`config.mk`:
```
export PLATFORM = asap7
export DESIGN_NAME = bnn_mac_accum
export DESIGN_NICKNAME = d
export VERILOG_FILES = /design/src/rtl/bnn_mac_accum.sv
export SDC_FILE = /design/constraint.sdc
export NUM_CORES = 1
export LEC_CHECK = 0
export ABC_AREA = 1
export BUFFER_PORTS_ARGS = -buffer_cell BUFx4_ASAP7_75t_R
export CORE_MARGIN = 2.5
export CORE_UTILIZATION = 56
export CORNER = BC
export CTS_BUF_LIST = BUFx8_ASAP7_75t_R
export CTS_CLUSTER_DIAMETER = 30
export DETAILED_ROUTE_END_ITERATION = 16
export PLACE_DENSITY = 0.94
export SKIP_LAST_GASP = 1
export SLEW_MARGIN = 20
export SYNTH_ARGS = -nofsm -noshare
export SYNTH_HDL_FRONTEND = slang
export SYNTH_SLANG_ARGS = --single-unit
```
`constraint.sdc`:
```
# times in ps, capacitances in fF
create_clock -name clk -period 650 [get_ports clk]
set_input_delay 162.5 -clock clk [delete_from_list [all_inputs] [get_ports clk]]
set_output_delay 162.5 -clock clk [all_outputs]
set_load 10 [all_outputs]
```
`src/rtl/bnn_mac_accum.sv`:
```
// Multi-lane binary (+1/-1) multiply-accumulate with bias preload and a valid/ready result.
// Optional saturation on overflow is enabled by defining BNN_ACC_SAT_EN; otherwise the accumulator wraps.
module bnn_mac_accum #(
  parameter int ACC_WIDTH = 12,
  parameter int LANES     = 4,
  parameter int CNT_WIDTH = 10
) (
  input  logic                 clk,
  input  logic                 rst_n,
  input  logic                 start,
  input  logic [ACC_WIDTH-1:0] bias,
  input  logic                 in_valid,
  output logic                 in_ready,
  input  logic                 in_last,
  input  logic [LANES-1:0]     x_bits,
  input  logic [LANES-1:0]     w_bits,
  input  logic [LANES-1:0]     lane_en,
  output logic                 out_valid,
  input  logic                 out_ready,
  output logic [ACC_WIDTH-1:0] acc_out,
  output logic                 act_out,
  output logic [CNT_WIDTH-1:0] beat_count,
  output logic                 sat_flag
);

  typedef enum logic [1:0] {IDLE, ACCUM, DONE} state_t;

  localparam logic [ACC_WIDTH-1:0] ACC_ONE = ACC_WIDTH'(1);

  state_t               state_q, state_d;
  logic [ACC_WIDTH-1:0] acc_q, acc_next, beat_sum;
  logic [CNT_WIDTH-1:0] cnt_q;
  logic                 start_fire, beat_fire;

  assign start_fire = (state_q == IDLE) && start;
  assign beat_fire  = (state_q == ACCUM) && in_valid;

  always_comb begin
    beat_sum = '0;
    for (int unsigned i = 0; i < LANES; i++) begin
      if (lane_en[i]) begin
        beat_sum = (x_bits[i] ^ w_bits[i]) ? beat_sum - ACC_ONE : beat_sum + ACC_ONE;
      end
    end
  end

`ifdef BNN_ACC_SAT_EN
  localparam logic [ACC_WIDTH-1:0] ACC_MAX = {1'b0, {(ACC_WIDTH-1){1'b1}}};
  localparam logic [ACC_WIDTH-1:0] ACC_MIN = {1'b1, {(ACC_WIDTH-1){1'b0}}};

  logic [ACC_WIDTH:0] sum_wide;
  logic               ovf;
  logic               sat_q;

  // Guard bit disagreeing with the result MSB means the signed sum left the range.
  always_comb begin
    sum_wide = {acc_q[ACC_WIDTH-1], acc_q} + {beat_sum[ACC_WIDTH-1], beat_sum};
    ovf      = sum_wide[ACC_WIDTH] ^ sum_wide[ACC_WIDTH-1];
    if (!ovf)                   acc_next = sum_wide[ACC_WIDTH-1:0];
    else if (sum_wide[ACC_WIDTH]) acc_next = ACC_MIN;
    else                        acc_next = ACC_MAX;
  end

  always_ff @(posedge clk) begin
    if (!rst_n)                sat_q <= 1'b0;
    else if (start_fire)       sat_q <= 1'b0;
    else if (beat_fire && ovf) sat_q <= 1'b1;
  end

  assign sat_flag = sat_q;
`else
  always_comb acc_next = acc_q + beat_sum;

  assign sat_flag = 1'b0;
`endif

  always_comb begin
    state_d = state_q;
    case (state_q)
      IDLE:    if (start) state_d = ACCUM;
      ACCUM:   if (in_valid && in_last) state_d = DONE;
      DONE:    if (out_ready) state_d = IDLE;
      default: state_d = IDLE;
    endcase
  end

  always_ff @(posedge clk) begin
    if (!rst_n) begin
      state_q <= IDLE;
      acc_q   <= '0;
      cnt_q   <= '0;
    end else begin
      state_q <= state_d;
      if (start_fire) begin
        acc_q <= bias;
        cnt_q <= '0;
      end else if (beat_fire) begin
        acc_q <= acc_next;
        cnt_q <= cnt_q + CNT_WIDTH'(1);
      end
    end
  end

  assign in_ready   = (state_q == ACCUM);
  assign out_valid  = (state_q == DONE);
  assign acc_out    = acc_q;
  assign act_out    = ~acc_q[ACC_WIDTH-1];
  assign beat_count = cnt_q;

endmodule

```
# After elaboration in Yosys (flattened, before gate mapping)
# Cells that the tools add are included.
[op_classes] n_eq_ne=5 n_reduce_logical=7 n_bitwise=6 n_mux=14 addsub=8
[op_table] operator="two-way mux 12 bit" n=10
[op_table] operator="adder 12 x 1 -> 12 bit, second input constant" n=3
[op_table] operator="subtractor 12 x 1 -> 12 bit, second input constant" n=3
[op_table] operator="adder 12 bit" n=1
[op_table] operator="adder 10 x 1 -> 10 bit, second input constant" n=1
[op_table] operator="two-way mux 2 bit" n=3
[op_table] operator="case mux 2 bit (3 select lines)" n=1
[op_table] operator="inequality test 2 x 1 -> 1 bit, second input constant" n=2
[op_table] operator="bitwise XOR 1 bit" n=4
[op_table] operator="logical AND 1 bit" n=3
[op_table] operator="AND reduction 3 bit" n=1
[op_table] operator="== test 2 x 1 -> 1 bit, second input constant" n=1
[op_table] operator="== test 2 bit, second input constant" n=1
[op_table] operator="logical NOT 2 bit" n=1
[op_table] operator="inequality test 2 bit, second input constant" n=1
[op_table] operator="NOT 1 bit" n=2
[op_table] operator="nonzero test 2 bit" n=1
[op_table] operator="OR reduction 2 bit" n=1
[word_totals] output_inout_bits=26 in_bits=30 regBits=24

# Depth between registers and ports, before layout
# Gate-level depths: netlist of run 1.
[logic_depth] depth_word=15 ltp_mapped=24 mapped_depth_nobuf=24

# Worst setup path before layout of run 1
# Ideal clock, no wire load.
[synth_path] path_kind="input port to flip-flop" start="input port w_bits[1]" end="register acc_q[10], in the netlist acc_out[10]" cell_stages=21 slack_ps=87.8 setup_time_ps=13.9 n_path_buf=0 arrival_ps=548.3 required_ps=636.1 path_cell_list="XOR2x2 > NOR2x1 > NOR2x1 > AO21x1 > FAx1 > NOR2x1 > AO21x1 > FAx1 > NOR2x1 > AO21x1 > FAx1 > FAx1 > FAx1 > INVx1 > NAND3x1 > NOR2x1 > OAI21x1 > NAND3x1 > NAND2x1 > OAI21x1 > AOI21x1"
[synth_via] elab_chain_cells=12 word_cells_on_any_way=14
[synth_rtl] element="from (decl)" line_no="16" source="input logic [LANES-1:0] w_bits,"
[synth_rtl] element="bitwise XOR 1 bit *" line_no="42" source="beat_sum = (x_bits[i] ^ w_bits[i]) ? beat_sum - ACC_ONE : beat_sum + ACC_ONE;"
[synth_rtl] element="two-way mux 12 bit *" line_no="42"
[synth_rtl] element="two-way mux 12 bit *" line_no="41" source="if (lane_en[i]) begin"
[synth_rtl] element="adder 12 x 1 -> 12 bit or subtractor 12 x 1 -> 12 bit (tied branches)" line_no="42"
[synth_rtl] element="two-way mux 12 bit" line_no="42"
[synth_rtl] element="two-way mux 12 bit *" line_no="41"
[synth_rtl] element="adder 12 x 1 -> 12 bit or subtractor 12 x 1 -> 12 bit (tied branches)" line_no="42"
[synth_rtl] element="two-way mux 12 bit" line_no="42"
[synth_rtl] element="two-way mux 12 bit *" line_no="41"
[synth_rtl] element="adder 12 bit *" line_no="72" source="always_comb acc_next = acc_q + beat_sum;"
[synth_rtl] element="two-way mux 12 bit *" line_no="97" source="end else if (beat_fire) begin"
[synth_rtl] element="two-way mux 12 bit *" line_no="94" source="if (start_fire) begin"
[synth_rtl] element="to (signal assigned)" line_no="95" source="acc_q <= bias;"
[synth_rtl] element="to (signal assigned)" line_no="98" source="acc_q <= acc_next;"
[synth_rtl] element="to (decl)" line_no="31" source="logic [ACC_WIDTH-1:0] acc_q, acc_next, beat_sum;"
# Every way passes the cells marked *; elsewhere a longest branch is shown, timed or not. The select of a mux whose other input is x is not followed.
# A chain may end at the register's enable or synchronous reset.

# Worst setup path after layout of run 1
# Same ends and word-level chain as after synthesis.

==> impl_metrics.toml, run 1 <==
[placed_design]
dp_hpwl_um = 539.4
io_buffers = 54
place.gp.congestion = 0.5412
dpl_cell_area_um2 = 36.13

[clock_tree]
clock_sink_count = 24
cts-root-buf = "BUFx8"
cts_tree = "built"
insertion_delay_ps = 36
post-cts-setup-buffers = 0
cts.htree.levels = 1
clk_path_buf_depth = 2
holdBufCountCts = 0
cts_resized = 0
clk_pin_slew_ps = 16
cts_buffers = 3

[detailed_routing]
drt_iter0_drc = 18
route.m4.wl_um = 70
dr.pass1.iters = 2
wl_m3_um = 296
routed_wl_um = 625
postRouteAntennaNets = 0
viasPerCell = 6.063
routedWlPerCell_um = 1.708
drc = 0
wl_m2_um = 216
vias = 2219

[critical_path]
required_ps = 672
critPathKind = "in -> reg"
worstPathMaxFanout = 2
cp-end-kind = "register"
r2r_cells = 6
critPathLaunchType = "primary input"
crit_arrival_ps = 588

[sta]
fin_crit_sh_pct = 87.04
clock_skew_ps = 2.233
tns_ps = 0
max-slew-margin-rel_pct = 64.31
fin_crit_ps = 565.7
hold_viol = 0
slew_violations = 0
grt_setup_unrepaired = "no"
setup_viol = 0
tightest_slew_ps = 114.2
fmax_mhz = 1768

[synth]
synth_nets = 298
ys_types = 25
postSynthCellCount = 261
synth-seq-cells = 24
syn_area_um2 = 29.57
syn_avg_cell_area_um2 = 0.1133
yosys_warnings = 1
ys_seq_area_share_pct = 23.67

[floorplanning]
dieHeight_um = 12.27
dieArea_um2 = 150.5
die_w_um = 12.27
pin_count = 56
start_util_pct = 58.65
core_um2 = 50.42
num_rows = 26

[finish]
syn_to_final_growth_pct = 24.21
final_area_um2 = 36.73
layout_common_cells = "54 x INVx1, 54 x BUFx4, 24 x AO21x1, 24 x DFFHQNx1"
nets = 352
postLayoutCoreUtil_pct = 72.85
fillCellCount = 259
antenna_cells = 0
drive_above_1_share_pct = 32.80

[pwr]
p_leak_uw = 0.02395
p_sw_share_pct = 42.84
seqPwrFrac_pct = 25.3
p_sw_uw = 116.7
power_frac_comb_pct = 59.5
clockPowerShare_pct = 15.2
p_int_uw = 155.7
ir_drop_mv = 1.807
p_per_area_nw_per_um2 = 7420
power_uw = 272.5

[global_route]
grtUsageTotal_pct = 5.003
overflow = 0
grt_pass1_wl_um = 991
grt_max_degree = 17
grt_pass1_vias = 2116

[run]
drv_cap = 0

[outcome]
status = "finished, final reports clean"

[min_path]
min_path_cells = 1
hp-class = "reg -> reg"
## per-stage QoR
stage          setup WS [ps]  hold WS (ps)  std cells
2_1_floorplan          87.79         40.87        261
3_3_place_gp           62.13         42.22        362
3_5_place_dp           52.37         42.04        362
4_1_cts                85.75         42.80        366
5_1_grt                66.89         43.54        366
6_report               84.26         42.52        366
## cell type report
| type | instances | area, µm² | share of cell area, % |
|---|---|---|---|
| multi-input cells | 175 | 19.55 | 53.24 |
| clock inverters | 1 | 0.07290 | 0.1985 |
| repair buffers | 55 | 5.599 | 15.24 |
| well taps | 52 | 1.516 | 4.129 |
| clock buffers | 3 | 0.5249 | 1.429 |
| flip-flops and latches | 24 | 6.998 | 19.06 |
| tie cells | 1 | 0.04374 | 0.1191 |
| inverters | 55 | 2.420 | 6.590 |
## flip-flops by register name (all words and copies together) (netlist names)
name / count
acc_out: 12
beat_count: 10
state_q: 2
## kinds of logic after synthesis
kind of cell / after synthesis / share of synthesized area (%)
xor+xnor: 22 / 12.08
buf+inv: 61 / 10.06
compound gates: 78 / 27.66
flops: 24 / 23.67
other cells: 1 / 0.1479
simple gates: 68 / 21.55
fa+ha+maj: 7 / 4.832
## critical path, stage by stage
cell	delay (ps)
BUFx4	16
XOR2x2	24
NOR2x1	10
NOR2x1	13
AO21x1	20
FAx1	39
NOR2x1	13
AO21x1	23
FAx1	19
INVx1	12
FAx1	33
OR2x2	19
OA21x2	14
FAx1	30
FAx1	32
INVx1	22
OAI21x1	12
NOR2x1	14
NAND3x1	10
AOI21x1	11
OAI21x1	9
NAND2x1	11
OAI21x1	8
AOI21x1	11
## synth_stat cells
master | count | area share [%]
NOR2x2 | 1 | 0.49
NAND2x2 | 1 | 0.49
AOI21x1 | 18 | 7.1
BUFx6f | 1 | 0.49
DFFHQNx1 | 24 | 24
AND2x2 | 4 | 1.2
BUFx4f | 1 | 0.39
OA21x2 | 15 | 5.2
OR4x1 | 1 | 0.35
XOR2x1 | 1 | 0.59
INVx2 | 1 | 0.20
XOR2x2 | 19 | 10
NAND3x1 | 4 | 2.2
FAx1 | 7 | 4.8
XNOR2x1 | 2 | 1.2
OA211x2 | 1 | 0.39
INVx1 | 54 | 8.0
AND3x1 | 17 | 5.0
NAND2x1 | 20 | 5.9
NOR2x1 | 18 | 5.3
OAI21x1 | 20 | 7.9
TIELOx1 | 1 | 0.15
AO21x1 | 24 | 7.1
BUFx2 | 4 | 0.99
OR2x2 | 2 | 0.59
## worst paths after layout
check,slack (ps),endpoint,start
max,84,acc_out[10],w_bits[1]
min reg2reg,43,beat_count[5],beat_count[5]
max reg2reg,357,acc_out[10],state_q[0]
min,43,beat_count[5],beat_count[5]
## per-layer routing
metal	global-route usage [%]	vias up	share of wire, %
M6	0	0	0
M3	10.02	115	47
M5	2.432	0	6.7
M2	9.343	1159	35
M1	-	909	-
M7	0	-	0
M4	2.620	36	11
## power groups by stage
stage | combinational, µW | sequential (µW) | clock, µW
2_1_floorplan | 137 | 71.5 | 0
3_3_place_gp | 161 | 70.7 | 0
3_5_place_dp | 162 | 70.8 | 0
4_1_cts | 163 | 69.0 | 41.3
5_1_grt | 169 | 69.1 | 42.5
6_report | 162 | 68.9 | 41.5
(Power assumes the default switching activity.)
==> run 2, diff against run 1 <==
--- a/config.mk
+++ b/config.mk
@@ -10,7 +10,7 @@
 export CORE_MARGIN = 2.5
 export CORE_UTILIZATION = 56
 export CORNER = BC
-export CTS_BUF_LIST = BUFx8_ASAP7_75t_R
+export CTS_BUF_LIST = BUFx4_ASAP7_75t_R BUFx8_ASAP7_75t_R
 export CTS_CLUSTER_DIAMETER = 30
 export DETAILED_ROUTE_END_ITERATION = 16
 export PLACE_DENSITY = 0.94
==> run 2 against run 1 <==
Net effect: sequential power decreased by 0.6%; sequential cell count unchanged; register-to-register slack about the same; largest cell class unchanged; largest power group unchanged; highest routed layer unchanged.
==> impl_metrics.toml, run 2 (synthesized netlist as in run 1, its figures left out) <==
[detailed_routing]
drt_iter0_drc = 12
route.m4.wl_um = 72
wl_m2_um = 211
drc = 0
wl_m3_um = 288
viasPerCell = 6.082
vias = 2226
dr.pass1.iters = 2
routed_wl_um = 615
routedWlPerCell_um = 1.680
postRouteAntennaNets = 0

[critical_path]
required_ps = 678
crit_start = "w_bits[1]"
critPathLaunchType = "primary input"
r2r_start = "state_q[0]"
slowest_delay_ps = 39
worstPathMaxFanout = 2
cp_slowest_cell = "FAx1"
r2r_slack_ps = 358
crit_chain = "BUFx4, XOR2x2, NOR2x1, NOR2x1, AO21x1, FAx1, NOR2x1, AO21x1, FAx1, INVx1, FAx1, OR2x2, OA21x2, FAx1, FAx1, INVx1, OAI21x1, NOR2x1, NAND3x1, AOI21x1, OAI21x1, NAND2x1, OAI21x1, AOI21x1"
critPathKind = "in -> reg"
crit_arrival_ps = 587
cp-end-kind = "register"
critical_path.most_common_cell = "FAx1"

[outcome]
status = "finished, final reports clean"

[global_route]
grt_pass1_wl_um = 976
grtUsageTotal_pct = 4.889
grt_pass1_vias = 2089
grt_max_degree = 17
overflow = 0

[pwr]
p_per_area_nw_per_um2 = 7145
p_leak_uw = 0.02372
power_uw = 260.8
ir_drop_mv = 1.632

[floorplanning]
die_w_um = 12.27
dieArea_um2 = 150.5
dieHeight_um = 12.27
start_util_pct = 58.65
pin_count = 56
num_rows = 26
core_um2 = 50.42

[finish]
syn_to_final_growth_pct = 23.47
drive_above_1_share_pct = 32.80
antenna_cells = 0
nets = 352
layout_common_cells = "57 x BUFx4, 54 x INVx1, 24 x AO21x1, 24 x DFFHQNx1"
largest_register_ffs = 12
finalNonFillerCells = 366
layout_commonest_cell = "BUFx4"

[placed_design]
dp_hpwl_um = 539.4
place.gp.congestion = 0.5412
dp.cells = 362
io_buffers = 54
dp_slack_ps = 52.37

[sta]
fin_crit_sh_pct = 86.08
fin_crit_ps = 559.5
tns_ps = 0
grt_setup_unrepaired = "no"
tightest_slew_ps = 113.9
clock_skew_ps = 2.364
hold_viol = 0
max-slew-margin-rel_pct = 64.40
setup_viol = 0
slew_violations = 0
fmax_mhz = 1787
worst_slack_ps = 90.47

[clock_tree]
cts_buffers = 3
insertion_delay_ps = 41
holdBufCountCts = 0
cts_tree = "built"
cts-root-buf = "BUFx4"
post-cts-setup-buffers = 0
cts_resized = 0
clk_path_buf_depth = 2
clk_pin_slew_ps = 20
clock_sink_count = 24
cts.htree.levels = 1

[run]
drv_cap = 0

[min_path]
min_from = "beat_count[5]"
hp-class = "reg -> reg"
run 2: cell count changes in the layout (fill, tap and decap cells not counted):
cell   delta
BUFx4     +3
BUFx8     -3
run 2: final cells by class:
class                   instances  area, µm²
clock inverters                 1    0.07290
fillers                       264      13.91
inverters                      55      2.420
flip-flops and latches         24      6.998
well taps                      52      1.516
repair buffers                 55      5.599
multi-input cells             175      19.55
clock buffers                   3     0.3062
tie cells                       1    0.04374
run 2: routing by layer:
layer / up-vias / track usage (%) / share of wire (%)
M1: 908 / - / -
M2: 1142 / 9.366 / 34
M3: 141 / 9.719 / 47
M4: 35 / 2.488 / 12
M5: 0 / 2.270 / 6.8
M6: 0 / 0 / 0
M7: - / 0 / 0
run 2: per-stage QoR:
step / hold slack, ps / util, % / instance area [µm²]
2_1_floorplan: 40.87 / - / 29.57
3_3_place_gp: 42.22 / 71.66 / 36.13
3_5_place_dp: 42.04 / 71.66 / 36.13
4_1_cts: 42.71 / 72.41 / 36.51
5_1_grt: 43.80 / 72.41 / 36.51
6_report: 42.57 / 72.41 / 36.51
run 2: where the power goes:
group / leakage (µW) / total, µW / internal, µW / switching [µW]
Sequential: 0.00391 / 68.5 / 63.6 / 4.88
Clock: 0.000277 / 30.5 / 12.0 / 18.4
Combinational: 0.0195 / 162 / 69.9 / 91.9
run 2: path summary, 6_finish.rpt:
path                   endpoint  cells past startpoint
setup / recovery    acc_out[10]                     24
hold / removal    beat_count[5]                      1
setup reg to reg    acc_out[10]                      6
hold reg to reg   beat_count[5]                      1
run 2: worst max-delay path, delay by kind of cell:
| kind | cells | cell delay, ps |
|---|---|---|
| adder cells (fa/ha/maj) | 5 | 152 |
| AO/OA/AOI/OAI | 8 | 108 |
| buffers and inverters | 3 | 49 |
| XOR/XNOR | 1 | 24 |
| AND/OR/NAND/NOR | 7 | 89 |
==> run 3, diff against run 2 <==
--- a/config.mk
+++ b/config.mk
@@ -6,14 +6,14 @@
 export NUM_CORES = 1
 export LEC_CHECK = 0
 export ABC_AREA = 1
-export BUFFER_PORTS_ARGS = -buffer_cell BUFx4_ASAP7_75t_R
 export CORE_MARGIN = 2.5
-export CORE_UTILIZATION = 56
+export CORE_UTILIZATION = 60
 export CORNER = BC
 export CTS_BUF_LIST = BUFx4_ASAP7_75t_R BUFx8_ASAP7_75t_R
 export CTS_CLUSTER_DIAMETER = 30
 export DETAILED_ROUTE_END_ITERATION = 16
-export PLACE_DENSITY = 0.94
+export DONT_BUFFER_PORTS = 1
+export PLACE_DENSITY = 0.88
 export SKIP_LAST_GASP = 1
 export SLEW_MARGIN = 20
 export SYNTH_ARGS = -nofsm -noshare
==> run 3 against run 2 <==
Net effect: sequential share of layout area is 3.5 points higher; clock skew fell by 0.11 ps; clock-buffer cell count is the same; cell count shrank 16%; first-iteration DRC count increased to 4.3 times the previous value; via count shrank 8.9%; critical endpoint unchanged.
==> impl_metrics.toml, run 3 (synthesized netlist as in run 1, its figures left out) <==
[critical_path]
worstPathMaxFanout = 16
critPathLaunchType = "primary input"
crit_chain = "XOR2x2, NOR2x1, NOR2x1, AO21x1, FAx1, NOR2x1, AO21x1, FAx1, INVx1, FAx1, NAND2x1, OAI21x1, FAx1, INVx1, NAND3x1, NOR2x1, OAI21x1, NAND3x1, NAND2x1, OAI21x1, AOI21x1"
cp-end-kind = "register"
cp_slowest_cell = "FAx1"
r2r_start = "acc_out[1]"
crit_buf_inv = 2
r2r_cells = 12
required_ps = 678
r2r_slack_ps = 349
crit_arrival_ps = 572
r2r_end = "acc_out[10]"
critPathKind = "in -> reg"
slowest_delay_ps = 51
path_delay_family = "adder cells"

[finish]
nets = 297
drive_above_1_share_pct = 18.53
largest_register_ffs = 12
postLayoutCoreUtil_pct = 65.61
antenna_cells = 0
layout_commonest_cell = "INVx1"
layout_common_cells = "54 x INVx1, 24 x AO21x1, 24 x DFFHQNx1"
syn_to_final_growth_pct = 4.340
fillCellCount = 259

[detailed_routing]
dr.pass1.iters = 3
vias = 2028
viasPerCell = 6.563
postRouteAntennaNets = 0
drt_iter0_drc = 52
routedWlPerCell_um = 1.935
routed_wl_um = 598
drc = 0

[sta]
max-slew-margin-rel_pct = 60.24
fmax_mhz = 1841
tns_ps = 0
fin_crit_sh_pct = 83.59
fin_crit_ps = 543.3
tightest_slew_ps = 127.2
setup_viol = 0
slew_violations = 0
hold_viol = 0
grt_setup_unrepaired = "no"
clock_skew_ps = 2.258

[floorplanning]
dieArea_um2 = 144.5
start_util_pct = 62.88
core_um2 = 47.02
dieHeight_um = 12.02
pin_count = 56
die_w_um = 12.02
num_rows = 25

[min_path]
hp-class = "reg -> reg"
min_from = "beat_count[5]"
worstHoldEndpoint = "beat_count[5]"
min_path_cells = 1

[clock_tree]
clk_path_buf_depth = 2
cts_buffers = 3
cts_tree = "built"
holdBufCountCts = 0
cts.htree.levels = 1
cts-root-buf = "BUFx4"
insertion_delay_ps = 41
clk_pin_slew_ps = 20
cts_resized = 0
clock_sink_count = 24
post-cts-setup-buffers = 0

[run]
drv_cap = 0

[global_route]
overflow = 0
grt_pass1_wl_um = 942
grtUsageTotal_pct = 5.007
gr-max-usage-layer = "M3"
grt_max_degree = 17
grtUsagem2_pct = 9.102
grtUsagem3_pct = 9.125
grt_pass1_vias = 1941
grt_use_m4_pct = 3.784

[pwr]
p_sw_uw = 111.9
p_per_area_nw_per_um2 = 7926
seqPwrFrac_pct = 28.6
p_sw_share_pct = 45.77
power_frac_comb_pct = 58.9
p_int_uw = 132.6
ir_drop_mv = 1.672
p_leak_uw = 0.01909
clockPowerShare_pct = 12.5

[outcome]
status = "finished, final reports clean"

[placed_design]
dp_hpwl_um = 517.3
io_buffers = 0
place.gp.congestion = 0.5100
==> run 3: worst max path at each step <==
stage | startpoint | to | slack, ps | cells after the start
final | w_bits[1] | acc_out[10] | 107 | 21
after global routing | x_bits[0] | acc_out[10] | 92 | 22
after CTS | w_bits[1] | acc_out[10] | 106 | 21
after detailed placement | w_bits[1] | acc_out[10] | 65 | 22
after global placement | w_bits[1] | acc_out[10] | 74 | 22
after floorplan | w_bits[1] | acc_out[10] | 88 | 21
==> run 3: power by group through the flow <==
stage,clock (µW),sequential [µW],combinational (µW)
2_1_floorplan,0,71.5,137
3_3_place_gp,0,72.2,143
3_5_place_dp,0,72.2,144
4_1_cts,30.5,70.0,145
5_1_grt,32.4,70.3,150
6_report,30.6,70.0,144
==> run 3: cell type report <==
cell class,count,area [µm²],area share [%]
Tie cell,1,0.04374,0.1418
Clock inverter,1,0.07290,0.2363
Sequential cell,24,6.998,22.68
Clock buffer,3,0.3062,0.9924
Multi-Input combinational cell,175,19.55,63.37
Inverter,55,2.420,7.845
Tap cell,50,1.458,4.726
==> run 3: through the flow <==
step	instance area (µm²)	hold WS, ps	total power [µW]	cells	setup slack (ps)
after floorplan	29.57	40.87	208.5	261	87.79
after global routing	30.85	43.78	252.4	309	92.27
after detailed placement	30.47	42.19	216.4	305	64.85
after CTS	30.85	42.30	245.1	309	106.3
after global placement	30.47	42.10	215.0	305	73.74
final	30.85	42.27	244.5	309	106.7
==> run 3: metal layers <==
| metal | up-vias | routed length, µm |
|---|---|---|
| M1 | 799 | - |
| M2 | 1050 | 190 |
| M3 | 144 | 260 |
| M4 | 35 | 96 |
| M5 | 0 | 51 |
| M6 | 0 | 0 |
| M7 | - | 0 |
